==> src/rtl/uart_transmitter.sv <==
// ---------------------------------------------------------------------------
// uart_transmitter
//
// Byte-wide UART transmitter with a small input FIFO. Each byte becomes an
// 8N1 frame on the serial line: one start bit (0), eight data bits LSB
// first and one stop bit (1). Every bit lasts CLKS_PER_BIT clock cycles.
// Queued frames go out back to back with no idle gap between them.
//
// Parameters
//   CLKS_PER_BIT : clock cycles per serial bit (2 or more)
//   FIFO_DEPTH   : byte entries in the input FIFO (power of two, 2 or more)
//
// Ports
//   clk        : clock; all state changes on the rising edge
//   reset      : asynchronous active-high reset; aborts any frame in
//                progress and empties the FIFO
//   tx_data    : byte to enqueue
//   tx_valid   : enqueue request; the byte is taken when tx_ready is high
//   tx_ready   : FIFO has room for another byte
//   tx         : registered serial output, idles high
//   busy       : a frame is currently on the line
//   fifo_count : bytes waiting in the FIFO (not counting the byte in flight)
// ---------------------------------------------------------------------------
module uart_transmitter #(
    parameter int CLKS_PER_BIT = 3,
    parameter int FIFO_DEPTH   = 4
) (
    input  logic                             clk,
    input  logic                             reset,
    input  logic [7:0]                       tx_data,
    input  logic                             tx_valid,
    output logic                             tx_ready,
    output logic                             tx,
    output logic                             busy,
    output logic [$clog2(FIFO_DEPTH+1)-1:0]  fifo_count
);

    localparam int CNT_W = $clog2(FIFO_DEPTH + 1);
    localparam int PTR_W = $clog2(FIFO_DEPTH);
    localparam int CYC_W = (CLKS_PER_BIT > 1) ? $clog2(CLKS_PER_BIT) : 1;

    localparam logic [CYC_W-1:0] CYC_LAST = CYC_W'(CLKS_PER_BIT - 1);
    localparam logic [CNT_W-1:0] CNT_FULL = CNT_W'(FIFO_DEPTH);

    typedef enum logic [1:0] {
        IDLE  = 2'd0,
        START = 2'd1,
        DATA  = 2'd2,
        STOP  = 2'd3
    } state_t;

    // Serialiser state
    state_t           state_reg, state_next;
    logic [CYC_W-1:0] cyc_reg, cyc_next;
    logic [2:0]       bit_reg, bit_next;
    logic [7:0]       shift_reg, shift_next;
    logic             tx_reg, tx_next;

    // FIFO state
    logic [7:0]       fifo_mem [FIFO_DEPTH];
    logic [PTR_W-1:0] wr_ptr_reg;
    logic [PTR_W-1:0] rd_ptr_reg;
    logic [CNT_W-1:0] count_reg;

    logic             push;
    logic             pop;
    logic             fifo_empty;

    assign fifo_empty = (count_reg == '0);
    assign tx_ready   = (count_reg != CNT_FULL);
    assign push       = tx_valid && tx_ready;

    // -----------------------------------------------------------------------
    // FIFO storage. Contents need no reset: the pointers and the count
    // define which entries are meaningful.
    // -----------------------------------------------------------------------
    always_ff @(posedge clk) begin
        if (push) begin
            fifo_mem[wr_ptr_reg] <= tx_data;
        end
    end

    // Pointers wrap naturally because FIFO_DEPTH is a power of two.
    always_ff @(posedge clk or posedge reset) begin
        if (reset) begin
            wr_ptr_reg <= '0;
            rd_ptr_reg <= '0;
            count_reg  <= '0;
        end else begin
            if (push) begin
                wr_ptr_reg <= wr_ptr_reg + 1'b1;
            end
            if (pop) begin
                rd_ptr_reg <= rd_ptr_reg + 1'b1;
            end
            case ({push, pop})
                2'b10:   count_reg <= count_reg + 1'b1;
                2'b01:   count_reg <= count_reg - 1'b1;
                default: count_reg <= count_reg;
            endcase
        end
    end

    // -----------------------------------------------------------------------
    // FSM process 1: state register (plus the datapath registers it owns)
    // -----------------------------------------------------------------------
    always_ff @(posedge clk or posedge reset) begin
        if (reset) begin
            state_reg <= IDLE;
            cyc_reg   <= '0;
            bit_reg   <= '0;
            shift_reg <= '0;
            tx_reg    <= 1'b1;
        end else begin
            state_reg <= state_next;
            cyc_reg   <= cyc_next;
            bit_reg   <= bit_next;
            shift_reg <= shift_next;
            tx_reg    <= tx_next;
        end
    end

    // -----------------------------------------------------------------------
    // FSM process 2: next-state logic. The pop decision uses the registered
    // count, so a byte pushed at the same edge IDLE looks at the FIFO is
    // only popped one edge later.
    // -----------------------------------------------------------------------
    always_comb begin
        state_next = state_reg;
        cyc_next   = cyc_reg;
        bit_next   = bit_reg;
        shift_next = shift_reg;
        pop        = 1'b0;

        case (state_reg)
            IDLE: begin
                if (!fifo_empty) begin
                    pop        = 1'b1;
                    shift_next = fifo_mem[rd_ptr_reg];
                    cyc_next   = '0;
                    bit_next   = '0;
                    state_next = START;
                end
            end

            START: begin
                if (cyc_reg == CYC_LAST) begin
                    cyc_next   = '0;
                    bit_next   = '0;
                    state_next = DATA;
                end else begin
                    cyc_next = cyc_reg + 1'b1;
                end
            end

            DATA: begin
                if (cyc_reg == CYC_LAST) begin
                    cyc_next = '0;
                    if (bit_reg == 3'd7) begin
                        state_next = STOP;
                    end else begin
                        bit_next = bit_reg + 1'b1;
                    end
                end else begin
                    cyc_next = cyc_reg + 1'b1;
                end
            end

            STOP: begin
                if (cyc_reg == CYC_LAST) begin
                    cyc_next = '0;
                    // Chain straight into the next start bit when more
                    // data is waiting, otherwise return to idle.
                    if (!fifo_empty) begin
                        pop        = 1'b1;
                        shift_next = fifo_mem[rd_ptr_reg];
                        bit_next   = '0;
                        state_next = START;
                    end else begin
                        state_next = IDLE;
                    end
                end else begin
                    cyc_next = cyc_reg + 1'b1;
                end
            end

            default: begin
                state_next = IDLE;
            end
        endcase
    end

    // -----------------------------------------------------------------------
    // FSM process 3: output logic. The line level is computed from the
    // upcoming state so that the registered tx changes on the same edge as
    // the state it belongs to.
    // -----------------------------------------------------------------------
    always_comb begin
        tx_next = 1'b1;
        case (state_next)
            START:   tx_next = 1'b0;
            DATA:    tx_next = shift_next[bit_next];
            default: tx_next = 1'b1;
        endcase
    end

    assign tx         = tx_reg;
    assign busy       = (state_reg != IDLE);
    assign fifo_count = count_reg;

endmodule

==> config.mk <==
export PLATFORM = asap7
export DESIGN_NAME = uart_transmitter
export DESIGN_NICKNAME = d
export VERILOG_FILES = /design/src/rtl/uart_transmitter.sv
export SDC_FILE = /design/constraint.sdc
export NUM_CORES = 1
export LEC_CHECK = 0
export BUFFER_PORTS_ARGS = -buffer_cell BUFx2_ASAP7_75t_R
export CORE_MARGIN = 3
export CORE_UTILIZATION = 51
export CORNER = BC
export DETAILED_ROUTE_END_ITERATION = 7
export PLACE_DENSITY_LB_ADDON = 0.08
export SLEW_MARGIN = 0
export SYNTH_ARGS = -nofsm -noshare
export SYNTH_HDL_FRONTEND = slang
export SYNTH_SLANG_ARGS = --single-unit
==> constraint.sdc <==
# times in ps, capacitances in fF
create_clock -name clk -period 510 [get_ports clk]
set_input_delay 25.5 -clock clk [delete_from_list [all_inputs] [get_ports clk]]
set_output_delay 25.5 -clock clk [all_outputs]
set_load 5 [all_outputs]
Word level (Yosys, flattened, before mapping)
Memory sizes are Yosys's and may differ from the RTL's.
Index checks and enable logic that the tools add are counted.
{"block": "word_totals", "word_cells": 61, "n_memories": 1, "mem_bits_rw": 32, "output_inout_bits": 6, "register_bits": 23, "input_bits": 11}
{"block": "op_classes", "order_cmp": 1, "eq_ne": 11, "n_reduce_logical": 6, "n_mux": 28, "add_sub_neg": 6}
{"name": "fifo_mem", "depth": 4, "width": 8, "read_ports": 1, "rd_clocked_by_memory_dff": 0, "write_ports": 1, "line": "60", "rtl": "logic [7:0] fifo_mem [FIFO_DEPTH];"}
{"op": "$mux 8", "count": 2}
{"op": "$pmux 8 s2", "count": 1}
{"op": "$mux 3", "count": 5}
{"op": "$mux 2", "count": 7}
{"op": "$pmux 3 s4", "count": 1}
{"op": "$eq 2x2->1 const B", "count": 5}
{"op": "$pmux 2 s4", "count": 1}
{"op": "$add 2x1->2 const B", "count": 3}
{"op": "$add 3x1->3 const B", "count": 2}
{"op": "$eq 2x1->1 const B", "count": 3}
{"op": "$mux 1", "count": 6}
{"op": "$pmux 3 s2", "count": 1}
{"op": "$lt 3x4->1 const B", "count": 1}
{"op": "$pmux 1 s2", "count": 2}
{"op": "$pmux 2 s2", "count": 1}
{"op": "$reduce_bool 2->1", "count": 2}
{"op": "$bmux 1 s3", "count": 1}
{"op": "$eq 3x3->1 const B", "count": 1}
{"op": "$logic_not 3->1", "count": 1}
{"op": "$ne 3x3->1 const B", "count": 1}
{"op": "$reduce_or 3->1", "count": 1}
{"op": "$sub 3x1->3 const B", "count": 1}
{"op": "$logic_not 2->1", "count": 1}
{"op": "$ne 2x2->1 const B", "count": 1}
{"op": "$logic_and 1x1->1", "count": 1}

Logic depth before layout (Yosys ltp)
Gate-level depths: netlist of run 1.
{"block": "logic_depth", "ltp_word": 7, "ltp_mapped": 10, "mapped_depth_nobuf": 8}

Worst setup path before layout of run 1
No wires, ideal clock.
{"block": "synth_timing", "path_type": "reg-to-reg", "start": "reg count_reg[0], in the netlist fifo_count[0]", "end": "mem fifo_mem[1][5]", "n_path_buf": 1, "t_arrival_ps": 225.5, "t_required_ps": 494.8, "path_stages_with_launch": 9, "synth_period_minus_slack_ps": 240.7, "setup_slack_ps": 269.3, "setup_time_ps": 15.2, "cell_sequence": "DFFASRHQNx1 INVx1 OR3x1 NAND2x1 NOR2x1 AND2x2 BUFx3 NOR2x1 AO21x1"}
{"block": "synth_via", "elab_chain_cells": 4}
{"element": "from (decl)", "line": "63", "rtl": "logic [CNT_W-1:0] count_reg;"}
{"element": "from (signal assigned)", "line": "97", "rtl": "2'b10: count_reg <= count_reg + 1'b1;"}
{"element": "from (signal assigned)", "line": "98", "rtl": "2'b01: count_reg <= count_reg - 1'b1;"}
{"element": "from (signal assigned)", "line": "99", "rtl": "default: count_reg <= count_reg;"}
{"element": "$ne 3x3->1", "line": "70", "rtl": "assign tx_ready = (count_reg != CNT_FULL);"}
{"element": "net tx_ready", "line": "32", "rtl": "output logic tx_ready,"}
{"element": "$logic_and 1x1->1", "line": "71", "rtl": "assign push = tx_valid && tx_ready;"}
{"element": "$mux 1", "line": "78", "rtl": "if (push) begin"}
{"element": "$mux 1 (implied by the code)", "line": "79", "rtl": "fifo_mem[wr_ptr_reg] <= tx_data;"}
{"element": "to (decl)", "line": "60"}
The timed path passes the listed nets, and every way through them passes these cells.

Worst setup path after layout of run 1
{"block": "layout_timing", "start": "reg count_reg[1], in the netlist fifo_count[1]", "end": "reg tx_reg, in the netlist tx"}
{"block": "layout_via", "elab_chain_cells": 7, "elab_cells_between_ends": 16, "classes_between": "eq/ne (2); mux (13); reduce/logical (1)"}
{"element": "$logic_not 3->1 (*)", "line": "69", "rtl": "assign fifo_empty = (count_reg == '0);"}
{"element": "$mux 3 (*)", "line": "137, 174"}
{"element": "$mux 3", "line": "170", "rtl": "if (cyc_reg == CYC_LAST) begin"}
{"element": "$pmux 3 s4 (*)", "line": "135", "rtl": "case (state_reg)"}
{"element": "net bit_next[2]", "line": "55", "rtl": "logic [2:0] bit_reg, bit_next;"}
{"element": "$bmux 1 s3 (*)", "line": "202", "rtl": "DATA: tx_next = shift_next[bit_next];"}
{"element": "$mux 1 (implied by the code) (*)", "line": "202"}
{"element": "$pmux 1 s2 (*)", "line": "200", "rtl": "case (state_next)"}
{"element": "net tx_next", "line": "57", "rtl": "logic tx_reg, tx_next;"}
{"element": "to (signal assigned)", "line": "119", "rtl": "tx_reg <= tx_next;"}
{"element": "to (decl)", "line": "57"}
The timed path passes the listed nets; every way through them passes the cells marked *. The select of a mux whose other input is x is not followed.
A chain may end at the register's enable or synchronous reset.

==> summary.txt, run 1 <==
Status
  • Status: complete, no violations

CTS
  • # clock sinks: 55
  • Post-cts sizing count: 0
  • Clock buffer count from CTS: 5
  • Worst skew pair latency: 48 ps
  • CTS max path bufs: 2
  • H-Tree Level Count: 2
  • Root Buffer Master: BUFx2
  • TritonCTS clock tree: done
  • Clock-pin slew on the worst setup and hold paths: about 45 ps

Synth
  • Main synth FF type: DFFHQNx1
  • Synth Cell Area: 43.5 µm²
  • Largest family of logic cells by synthesized area: compound AO/OA/AOI/OAI gates
  • Compound-Gate Fraction of Synth Area: 25.6%
  • Adder-cell share of the synthesized area: 0%
  • Register bit total from synthesis: 55
  • Yosys cell types: 38
  • Synthesized area per cell: 0.139 µm²
  • Xor/xnor cell area share of the yosys netlist: around 2.6%
  • Yosys warning total: 1
  • Sequential fraction of the synthesis area: approximately 42%
  • Simple-gate share of the synthesized area: 22.2%
  • Post-synth ARST share: 41.8%
  • Synthesized instance count: 313

Global route
  • Number of global-route vias before repair: 2549
  • M3 Track Usage GR: 7.38%
  • GRT Util Overall: ~3.9%
  • M4 Track Usage GR: between 1.5 and 2%
  • Pin count of the biggest net entering global routing: 34
  • Most crowded layer after global routing: M2
  • First-pass GRT wire length: ~1200 µm
  • M2 Track Usage GR: 8.68%
  • GRT overflow: 0

Worst hold path
  • Min-Delay Path Class: in -> reg

Timing
  • Max Freq: between 3000 and 4000 MHz
  • Final number of hold-violating endpoints: 0
  • Clock tree skew after final layout: 6.82 ps
  • Final Slew Violations: 0
  • Relative slew margins: 39.2%
  • Setup TNS: 0 ps
  • Tcrit/Tclk final: 58.6%
  • Actual slew at the worst max-slew pin: ~200 ps
  • Final setup vio count: 0
  • Final min period: around 300 ps
  • RSZ-0062 raised after global routing: false

Power
  • Maximum vdd ir drop: 3980 µV
  • Net Sw Frac: 39.2%
  • PD cells: approximately 20000 nW/µm²
  • Logic pwr share: a little under half
  • Internal power: approximately 0.57 mW
  • Sequential share of power: 43.1%
  • Lkg Pwr: ~25 nW
  • NetSw: around 0.37 mW
  • Clock group share of total power: 8.9%

Final layout
  • # fillers: around 450
  • Layout cell share with drive strength beyond 1: 29.4%
  • Commonest non-fill, non-tap cell in the layout: AO21x1
  • Most frequent cells in the layout: 38 x AO21x1, 36 x NOR2x1, 32 x DFFHQNx1
  • Core Util, Final: between 50% and 60%
  • Number of diodes: 0
  • Area growth from synthesis to final layout: 8.96%
  • Post-layout net count: approximately 360
  • Largest register FFs: 32

Place
  • Final Wtd Congestion: 0.566
  • PortBufs: 16
  • Post-DP HPWL: 526 µm

Critical path
  • Crit path kind: reg -> reg
  • Reg2Reg Depth: 8
  • Worst endpoint required time: 543 ps
  • R2r setup slk: 211 ps
  • Crit end category: flip-flop
  • Reg2reg end: tx$_DFF_PP1_
  • Startpoint types: flip-flop
  • Worst Setup SP: fifo_count[1]$_DFFE_PP0P_
  • Data arrival, critical path: 332 ps
  • Worst r2r src: fifo_count[1]$_DFFE_PP0P_
  • Worst Setup EP: tx$_DFF_PP1_
  • Critical path peak fanout: 22

Floorplanning
  • Full die area: 232 µm²
  • Core Footprint: 81.8 µm²
  • I/O pin count: 17
  • Die Ht: between 15 and 20 µm
  • # rows: 33
  • Initial Util: 53.1%
  • Die X: between 15 and 20 µm

Job
  • MaxCap Viol Count: 0

Routing
  • DRC Markers: 0
  • Via density: 6.62
  • Drt total wl: 735 µm
  • Initial DRC Count: 87
  • WL/cell: 1.78 µm
  • Post-route ant nets: 0
  • First drt pass iteration count: 3
  • DR vias: ~2700
## power groups by stage
| stage | Combinational [mW] | Sequential, mW | Clock (mW) |
|---|---|---|---|
| floorplan | 0.469 | 0.362 | 0 |
| global placement | 0.444 | 0.407 | 0 |
| detailed placement | 0.448 | 0.408 | 0 |
| CTS | 0.450 | 0.402 | 0.0841 |
| global route | 0.472 | 0.409 | 0.0884 |
| finish | 0.449 | 0.402 | 0.0831 |
## worst max-delay path, stage by stage, from the launching register on
cell and delay (ps):
DFFASRHQNx1 67, AND3x1 77, NAND2x1 11, AO32x1 26, AO221x2 32, INVx4 8, AO211x2 16, AND4x1 21
OA21x2 16
## area by class of cell
class / instances / area [µm²] / share of cell area (%)
inverter: 33 / 1.62 / 3.42
sequential: 55 / 18.1 / 38.1
tie: 23 / 1.01 / 2.12
timing repair buffer: 24 / 1.75 / 3.69
multi-input combinational: 204 / 21.9 / 46.2
clock buffer: 5 / 0.365 / 0.770
clock inverter: 3 / 0.744 / 1.57
tap: 66 / 1.92 / 4.06
## cell families (layout without fill, tap and decap cells)
| group | after synthesis | count (layout) |
|---|---|---|
| AO/OA/AOI/OAI | 92 | 92 |
| XOR/XNOR | 7 | 7 |
| buffers and inverters | 53 | 65 |
| flip-flops | 55 | 55 |
| other | 1 | 23 |
| AND/OR/NAND/NOR | 105 | 105 |
## synthesized netlist by cell type (all sizes together) (2+ instances only)
master     number  area (µm²)
OAI21          11        1.28
OA21            2       0.204
OR2             6       0.525
OA211          19        2.22
AO211           8        1.87
AO31            2       0.467
DFFHQN         32        9.33
BUF            20        1.85
AO22            5       0.656
AND3            7       0.612
XNOR2           6       0.962
OR5             2       0.233
OR4            10        1.04
AND2           16        1.46
NOR2           36        3.15
NAND2          21        1.84
INV            33        1.62
DFFASRHQN      23        8.72
AO21           38        3.32
AO32            2       0.233
OA31            2       0.437
OR3             3       0.262
AND4            2       0.204
## worst min path at each step
stage                     startpoint                       end  slack [ps]  cells after the start
after floorplan           tx_data[0]  fifo_mem[0][0]$_DFFE_PP_          29                      1
after global placement    tx_data[1]  fifo_mem[1][1]$_DFFE_PP_          45                      2
after detailed placement  tx_data[4]  fifo_mem[1][4]$_DFFE_PP_          45                      2
after CTS                 tx_data[3]  fifo_mem[1][3]$_DFFE_PP_           2                      3
after global routing      tx_data[0]  fifo_mem[2][0]$_DFFE_PP_         0.5                      3
final                     tx_data[0]  fifo_mem[3][0]$_DFFE_PP_           3                      3
## layer usage
layer  up-vias  wire length (µm)
M4          14                58
M1        1105                 -
M6           0                 0
M7           -                 0
M3         101               351
M2        1514               305
M5           0                19
## metrics by stage
stage / hold slack (ps) / total power, mW / worst slack [ps] / instances / area (µm²)
6_report: 2.54 / 0.934 / 211 / 413 / 47.4
3_3_place_gp: 45.0 / 0.851 / 230 / 397 / 45.7
5_1_grt: 0.465 / 0.970 / 204 / 413 / 47.4
3_5_place_dp: 45.2 / 0.855 / 226 / 397 / 45.7
2_1_floorplan: 29.1 / 0.831 / 269 / 335 / 44.4
4_1_cts: 2.12 / 0.936 / 216 / 413 / 47.4
## repair_timing
item / CTS / global route
setup endpoints to repair: 0 / 0
endpoints found under the hold margin: 32 / 0
hold buffers: 8 / 0
setup buffers: 0 / 0
Power figures use the tool's default switching activity.
==> run 2, diff against run 1 <==
--- a/config.mk
+++ b/config.mk
@@ -5,6 +5,7 @@
 export SDC_FILE = /design/constraint.sdc
 export NUM_CORES = 1
 export LEC_CHECK = 0
+export ABC_AREA = 1
 export BUFFER_PORTS_ARGS = -buffer_cell BUFx2_ASAP7_75t_R
 export CORE_MARGIN = 3
 export CORE_UTILIZATION = 51
==> constraint.sdc (replaced) <==
# times in ps, capacitances in fF
create_clock -name clk -period 260 [get_ports clk]
set_input_delay 13 -clock clk [delete_from_list [all_inputs] [get_ports clk]]
set_output_delay 13 -clock clk [all_outputs]
set_load 5 [all_outputs]
==> run 2 against run 1 <==
  * Sequential cell count did not move
  * Total power grew 98%
  * Critical path depth increased by 5
  * Clock power grew 66%
  * Clock-buffer cell count rose by 1
  * Wire length shrank 8.7%
  * Synthesized area down 5.8%
  * Register-to-register slack worse by 200 ps
  * Worst hold slack worse by 0.47 ps
==> summary.txt, run 2 <==
CTS
  • Root Buffer Master: BUFx2
  • Clock-pin slew on the worst setup and hold paths: 36 ps (-9 ps)
  • Clock buffer count from CTS: 5 (unchanged)
  • CTS max path bufs: 2 (unchanged)
  • Post-cts sizing count: 0 (unchanged)
  • H-Tree Level Count: 2 (unchanged)
  • TritonCTS clock tree: done
  • # clock sinks: 55 (unchanged)
  • Worst skew pair latency: 44 ps (-4 ps)

Synth
  • Sequential fraction of the synthesis area: 44.1% (+2.6 points)
  • Synthesized area per cell: 0.133 µm² (-4.0%)
  • Yosys top cell by area: DFFHQNx1
  • Main synth FF type: DFFHQNx1
  • Synth top cells by count: 46 x AO21x1, 46 x NAND2x1, 32 x DFFHQNx1, 32 x INVx1, 30 x NOR2x1
  • Synthesized instance count: 307 (-1.9%)
  • Synth top area share: 22.8% (+1.3 points)
  • Post-synth ARST share: 41.8% (unchanged)
  • Yosys cell types: 25 (-34%)
  • Yosys warning total: 1 (unchanged)
  • Area contributors post-synth: DFFHQNx1 23%, DFFASRHQNx1 21%, AO21x1 9.8%
  • Synth Cell Area: 40.9 µm² (-5.8%)
  • Register bit total from synthesis: 55 (unchanged)

Final layout
  • Largest register FFs: 32 (unchanged)
  • Final cell count without fillers: 436 (+5.6%)
  • Number of diodes: 0 (unchanged)
  • Area growth from synthesis to final layout: 14.5%
  • Layout cell share with drive strength beyond 1: 26.9% (-2.5 points)
  • Most frequent cells in the layout: 46 x NAND2x1, 46 x AO21x1, 40 x BUFx2
  • Post-layout net count: 382 (+7.0%)
  • # fillers: 471 (+5.4%)
  • Final Cell Area: 46.8 µm² (-1.1%)

Place
  • Placed cell area: 44.4 µm² (-2.8%)
  • Inst Count DP: 404 (+1.8%)
  • Post-DP HPWL: 493 µm (-6.3%)
  • Final Wtd Congestion: 0.510 (-10%)
  • PortBufs: 16 (unchanged)
  • Place WS: 15.3 ps (-210 ps)

Routing
  • First drt pass iteration count: 2 (-1)
  • DR vias: 2591 (-5.2%)
  • Drt total wl: 671 µm (-8.7%)
  • DRC Markers: 0 (unchanged)
  • Initial DRC Count: 48 (-45%)
  • WL/cell: 1.54 µm (-14%)
  • Via density: 5.94 (-10%)
  • Post-route ant nets: 0 (unchanged)

Global route
  • GRT overflow: 0 (unchanged)
  • GRT Util Overall: 3.64% (-0.22 points)
  • First-pass GRT wire length: 1100 µm (-7.2%)
  • Number of global-route vias before repair: 2385 (-6.4%)
  • Pin count of the biggest net entering global routing: 21 (-38%)

Floorplanning
  • I/O pin count: 17 (unchanged)
  • # rows: 32 (-3.0%)
  • Die Ht: 15.0 µm (-1.8%)
  • Initial Util: 53.2% (about the same)
  • Die X: 15.0 µm (-1.8%)
  • Core Footprint: 77.0 µm² (-5.9%)
  • Full die area: 224 µm² (-3.6%)

Critical path
  • Critical path peak fanout: 10 (-55%)
  • Crit end category: flip-flop
  • R2r setup slk: 10 ps (-201 ps)
  • Data arrival, critical path: 282 ps (-49 ps)
  • Startpoint types: flip-flop
  • Worst endpoint required time: 292 ps (-251 ps)
  • Crit path kind: reg -> reg

Timing
  • Actual slew at the worst max-slew pin: 117 ps (-77.2 ps)
  • Final number of hold-violating endpoints: 0 (unchanged)
  • Worst hold slack: 2.07 ps (-0.471 ps)
  • Final worst setup slack: 9.80 ps (-201 ps)
  • Max Freq: 4000 MHz (+19%)
  • Tcrit/Tclk final: 96.2% (+38 points)
  • Final min period: 250 ps (-48.5 ps)
  • Final setup vio count: 0 (unchanged)
  • Relative slew margins: 63.3% (+24 points)
  • Setup TNS: 0 ps (unchanged)
  • Final Slew Violations: 0 (unchanged)
  • Clock tree skew after final layout: 5.24 ps (-1.58 ps)

Status
  • Status: complete, no violations

Power
  • Lkg Pwr: 24.9 nW (+0.30%)
  • PD cells: 39500 nW/µm² (+100%)
  • Maximum vdd ir drop: 8300 µV (+110%)

Job
  • MaxCap Viol Count: 0 (unchanged)

Worst hold path
  • Min-Delay Path Class: in -> reg
run 2: worst paths after layout:
check | start | endpoint | cells after the start
max | state_reg[0]$_DFF_PP0_ | tx$_DFF_PP1_ | 13
min | tx_valid | wr_ptr_reg[0]$_DFFE_PP0P_ | 3
max reg2reg | state_reg[0]$_DFF_PP0_ | tx$_DFF_PP1_ | 13
min reg2reg | fifo_mem[0][7]$_DFFE_PP_ | fifo_mem[0][7]$_DFFE_PP_ | 2
max in group asynchronous | reset | shift_reg[6]$_DFF_PP0_ | 5
min in group asynchronous | reset | fifo_count[0]$_DFFE_PP0P_ | 4
run 2: cells by family after synthesis:
family	synth area share, %
simple gates	22.6
compound gates	24.4
flops	44.1
buf+inv	6.52
xor+xnor	2.35
other cells	0.107
run 2: power breakdown:
part	switching, mW	total, mW	internal, mW	leakage (nW)
Sequential	0.116	0.693	0.577	7.45
Combinational	0.543	1.02	0.478	17.0
Clock	0.102	0.138	0.0361	0.359
run 2: worst max-delay path, cell delays in order (launching register included):
cell,delay [ps]
DFFASRHQNx1,59
BUFx3,20
NOR2x1,11
AOI21x1,19
INVx3,11
NAND2x2,19
BUFx6f,24
NAND2x1,12
OAI21x1,12
NAND2x1,13
AOI21x1,10
NAND2x1,9
NAND2x1,8
AOI21x1,9
run 2: metal layers:
layer  track usage, %  wire length (µm)  up-vias
M2               7.77               276     1408
M1                  -                 -     1089
M7                  0                 0        -
M5              0.915                13        0
M3               7.48               338       80
M6                  0                 0        0
M4               1.42                43       14
run 2: cell type report:
class                   count  area [µm²]  area share [%]
well taps                  64        1.87            3.98
multi-input cells         205        20.2            43.0
flip-flops and latches     55        18.1            38.5
clock buffers               6       0.437           0.934
clock inverters             2       0.146           0.311
inverters                  36        1.68            3.58
repair buffers             45        3.50            7.47
tie cells                  23        1.01            2.15
run 2: stage by stage:
step,power [mW],utilization [%]
after floorplan,1.61,-
after global placement,1.69,57.6
after detailed placement,1.70,57.6
after CTS,1.83,60.1
after global routing,1.92,60.9
final,1.85,60.9
run 2: timing repair:
action	4_1_cts	5_1_grt
endpoints found under the hold margin	45	0
endpoints found under the setup margin	0	4
setup buffers	0	6
hold buffers	18	0
==> run 3, diff against run 2 <==
--- a/config.mk
+++ b/config.mk
@@ -5,7 +5,6 @@
 export SDC_FILE = /design/constraint.sdc
 export NUM_CORES = 1
 export LEC_CHECK = 0
-export ABC_AREA = 1
 export BUFFER_PORTS_ARGS = -buffer_cell BUFx2_ASAP7_75t_R
 export CORE_MARGIN = 3
 export CORE_UTILIZATION = 51
==> run 3 against run 2 <==
  * Cell count is 0.23% higher
  * Via count increased by 8.7%
  * Utilization decreased by 0.16 points
  * Largest cell class unchanged
  * Global-route usage up 0.36 points
  * Design area is 6.0% higher
  * Clock power up 61%
  * Wire length rose by 13%
  * Register-to-register slack worse by 3 ps
  * Sequential cell count unchanged
==> summary.txt, run 3 (synthesis gave the netlist of run 1 again) <==
Timing
  • Actual slew at the worst max-slew pin: 148 ps (+30.4 ps)
  • Tcrit/Tclk final: 97.4% (+1.2 points)
  • Max Freq: 3950 MHz (-1.2%)
  • Final Slew Violations: 0 (unchanged)
  • RSZ-0062 raised after global routing: false
  • Relative slew margins: 53.9% (-9.5 points)
  • Final setup vio count: 0 (unchanged)
  • Setup TNS: 0 ps (unchanged)
  • Final number of hold-violating endpoints: 0 (unchanged)
  • Clock tree skew after final layout: 5.86 ps (+0.628 ps)
  • Final min period: 253 ps (+3.04 ps)

CTS
  • Clock buffer count from CTS: 5 (unchanged)
  • Worst skew pair latency: 45 ps (+2 ps)
  • H-Tree Level Count: 2 (unchanged)
  • Root Buffer Master: BUFx2
  • Post-cts sizing count: 0 (unchanged)
  • # clock sinks: 55 (unchanged)
  • Clock-pin slew on the worst setup and hold paths: 40 ps (+4 ps)
  • CTS max path bufs: 2 (unchanged)
  • TritonCTS clock tree: done

Place
  • PortBufs: 16 (unchanged)
  • Post-DP HPWL: 552 µm (+12%)
  • Final Wtd Congestion: 0.564 (+11%)

Final layout
  • Area growth from synthesis to final layout: 14.2%
  • Layout cell share with drive strength beyond 1: 34.0% (+7.1 points)
  • Commonest non-fill, non-tap cell in the layout: BUFx2
  • Post-layout net count: 381 (-0.26%)
  • Number of diodes: 0 (unchanged)
  • # fillers: 468 (-0.64%)
  • Most frequent cells in the layout: 39 x BUFx2, 38 x AO21x1, 36 x NOR2x1
  • Largest register FFs: 32 (unchanged)

Floorplanning
  • Die Ht: 15.2 µm (+1.8%)
  • Core Footprint: 81.8 µm² (+6.3%)
  • I/O pin count: 17 (unchanged)
  • Die X: 15.2 µm (+1.8%)
  • Initial Util: 53.1% (about the same)
  • # rows: 33 (+3.1%)
  • Full die area: 232 µm² (+3.7%)

Routing
  • M3 routed wirelength: 357 µm (+5.6%)
  • WL/cell: 1.74 µm (+13%)
  • M4 wire len: 54 µm (+26%)
  • Drt total wl: 761 µm (+13%)
  • Post-route ant nets: 0 (unchanged)
  • Via density: 6.44 (+8.4%)
  • WL M2: 320 µm (+16%)
  • First drt pass iteration count: 3 (+1)
  • DRC Markers: 0 (unchanged)
  • Initial DRC Count: 93 (+94%)
  • DR vias: 2816 (+8.7%)

Critical path
  • R2r setup slk: 7 ps (-3 ps)
  • Startpoint types: flip-flop
  • Buf/Inv on CP: 1 (-2)
  • Critical-path cell list: AND2x4 > INVx4 > OA31x2 > OR4x1 > AO211x2 > AO211x2 > AND4x1 > OA21x2
  • Crit end category: flip-flop
  • Crit-path slowest cell: DFFASRHQNx1
  • Crit path kind: reg -> reg
  • CP peak stage delay: 61 ps (+2 ps)
  • Worst endpoint required time: 296 ps (+4 ps)
  • Reg2reg end: tx$_DFF_PP1_
  • Reg2Reg Depth: 8 (-5)
  • CP top delay family: compound AO/OA/AOI/OAI gates
  • Data arrival, critical path: 289 ps (+7 ps)
  • Worst path most repeated cell: AO211x2
  • Worst r2r src: state_reg[0]$_DFF_PP0_
  • Critical path peak fanout: 18 (+8)

Global route
  • Pin count of the biggest net entering global routing: 33 (+57%)
  • Number of global-route vias before repair: 2588 (+8.5%)
  • GRT Util Overall: 4.00% (+0.36 points)
  • First-pass GRT wire length: 1230 µm (+12%)
  • GRT overflow: 0 (unchanged)

Job
  • MaxCap Viol Count: 0 (unchanged)

Worst hold path
  • Worst Hold Depth: 4 (+1)
  • Min-Delay Path Class: in -> reg
  • HP Start: tx_data[0]
  • Worst Hold Endpoint: fifo_mem[3][0]$_DFFE_PP_

Power
  • Maximum vdd ir drop: 9400 µV (+13%)
  • Lkg Pwr: 26.9 nW (+8.2%)
  • PD cells: 39100 nW/µm² (-1.1%)
  • Total power of the final layout: 1.94 mW (+4.8%)

Status
  • Status: complete, no violations
==> run 3: worst max-delay path by stage <==
| stage | start | end | slack, ps | cells after the start |
|---|---|---|---|---|
| 2_1_floorplan | fifo_count[0]$_DFFE_PP0P_ | fifo_mem[1][5]$_DFFE_PP_ | 19 | 8 |
| 3_3_place_gp | state_reg[0]$_DFF_PP0_ | tx$_DFF_PP1_ | 13 | 8 |
| 3_5_place_dp | state_reg[0]$_DFF_PP0_ | tx$_DFF_PP1_ | 10 | 8 |
| 4_1_cts | state_reg[0]$_DFF_PP0_ | tx$_DFF_PP1_ | 7 | 8 |
| 5_1_grt | state_reg[0]$_DFF_PP0_ | tx$_DFF_PP1_ | 0.5 | 8 |
| 6_report | state_reg[0]$_DFF_PP0_ | tx$_DFF_PP1_ | 7 | 8 |
==> run 3: final cells by class <==
class | instances | area (µm²) | area share, %
Tie cell | 23 | 1.01 | 2.03
Multi-Input combinational cell | 204 | 21.9 | 44.1
Inverter | 33 | 1.62 | 3.26
Sequential cell | 55 | 18.1 | 36.4
Clock buffer | 7 | 1.04 | 2.09
Clock inverter | 1 | 0.350 | 0.705
Tap cell | 66 | 1.92 | 3.88
Timing Repair Buffer | 48 | 3.76 | 7.58
==> run 3: per-layer routing <==
metal,up-vias,global-route usage (%),share of wire (%)
M1,1153,-,-
M2,1558,9.08,42
M3,91,7.56,47
M4,14,1.60,7.1
M5,0,1.23,3.7
M6,0,0,0
M7,-,0,0
==> run 3: worst register-to-register path, stage by stage, from the launching register on <==
cell	delay, ps
DFFASRHQNx1	61
AND2x4	25
INVx4	7
OA31x2	45
OR4x1	26
AO211x2	23
AO211x2	20
AND4x1	21
OA21x2	16
==> run 3: what timing repair did <==
action	4_1_cts	5_1_grt
endpoints found under the setup margin	0	1
hold buffers	18	0
setup buffers	0	1
hold endpoints to repair	49	0
==> run 3: power breakdown <==
| part | internal [mW] | leakage (nW) | total (mW) | switching [mW] |
|---|---|---|---|---|
| clock | 0.110 | 1.02 | 0.222 | 0.112 |
| combinational | 0.517 | 18.2 | 0.997 | 0.480 |
| sequential | 0.589 | 7.67 | 0.721 | 0.132 |
| total | 1.22 | 26.9 | 1.94 | 0.724 |
==> run 3: per-stage QoR <==
stage                     setup WS (ps)  util (%)  std cells  cell area [µm²]  hold WS [ps]
final                              6.76      60.7        437             49.6          4.60
after global routing              0.526      60.7        437             49.6          2.61
after CTS                          6.57      60.6        436             49.6          4.60
after detailed placement           9.77      57.3        410             46.9          32.5
after global placement             13.0      57.3        410             46.9          32.5
after floorplan                    19.3         -        335             44.4          16.6
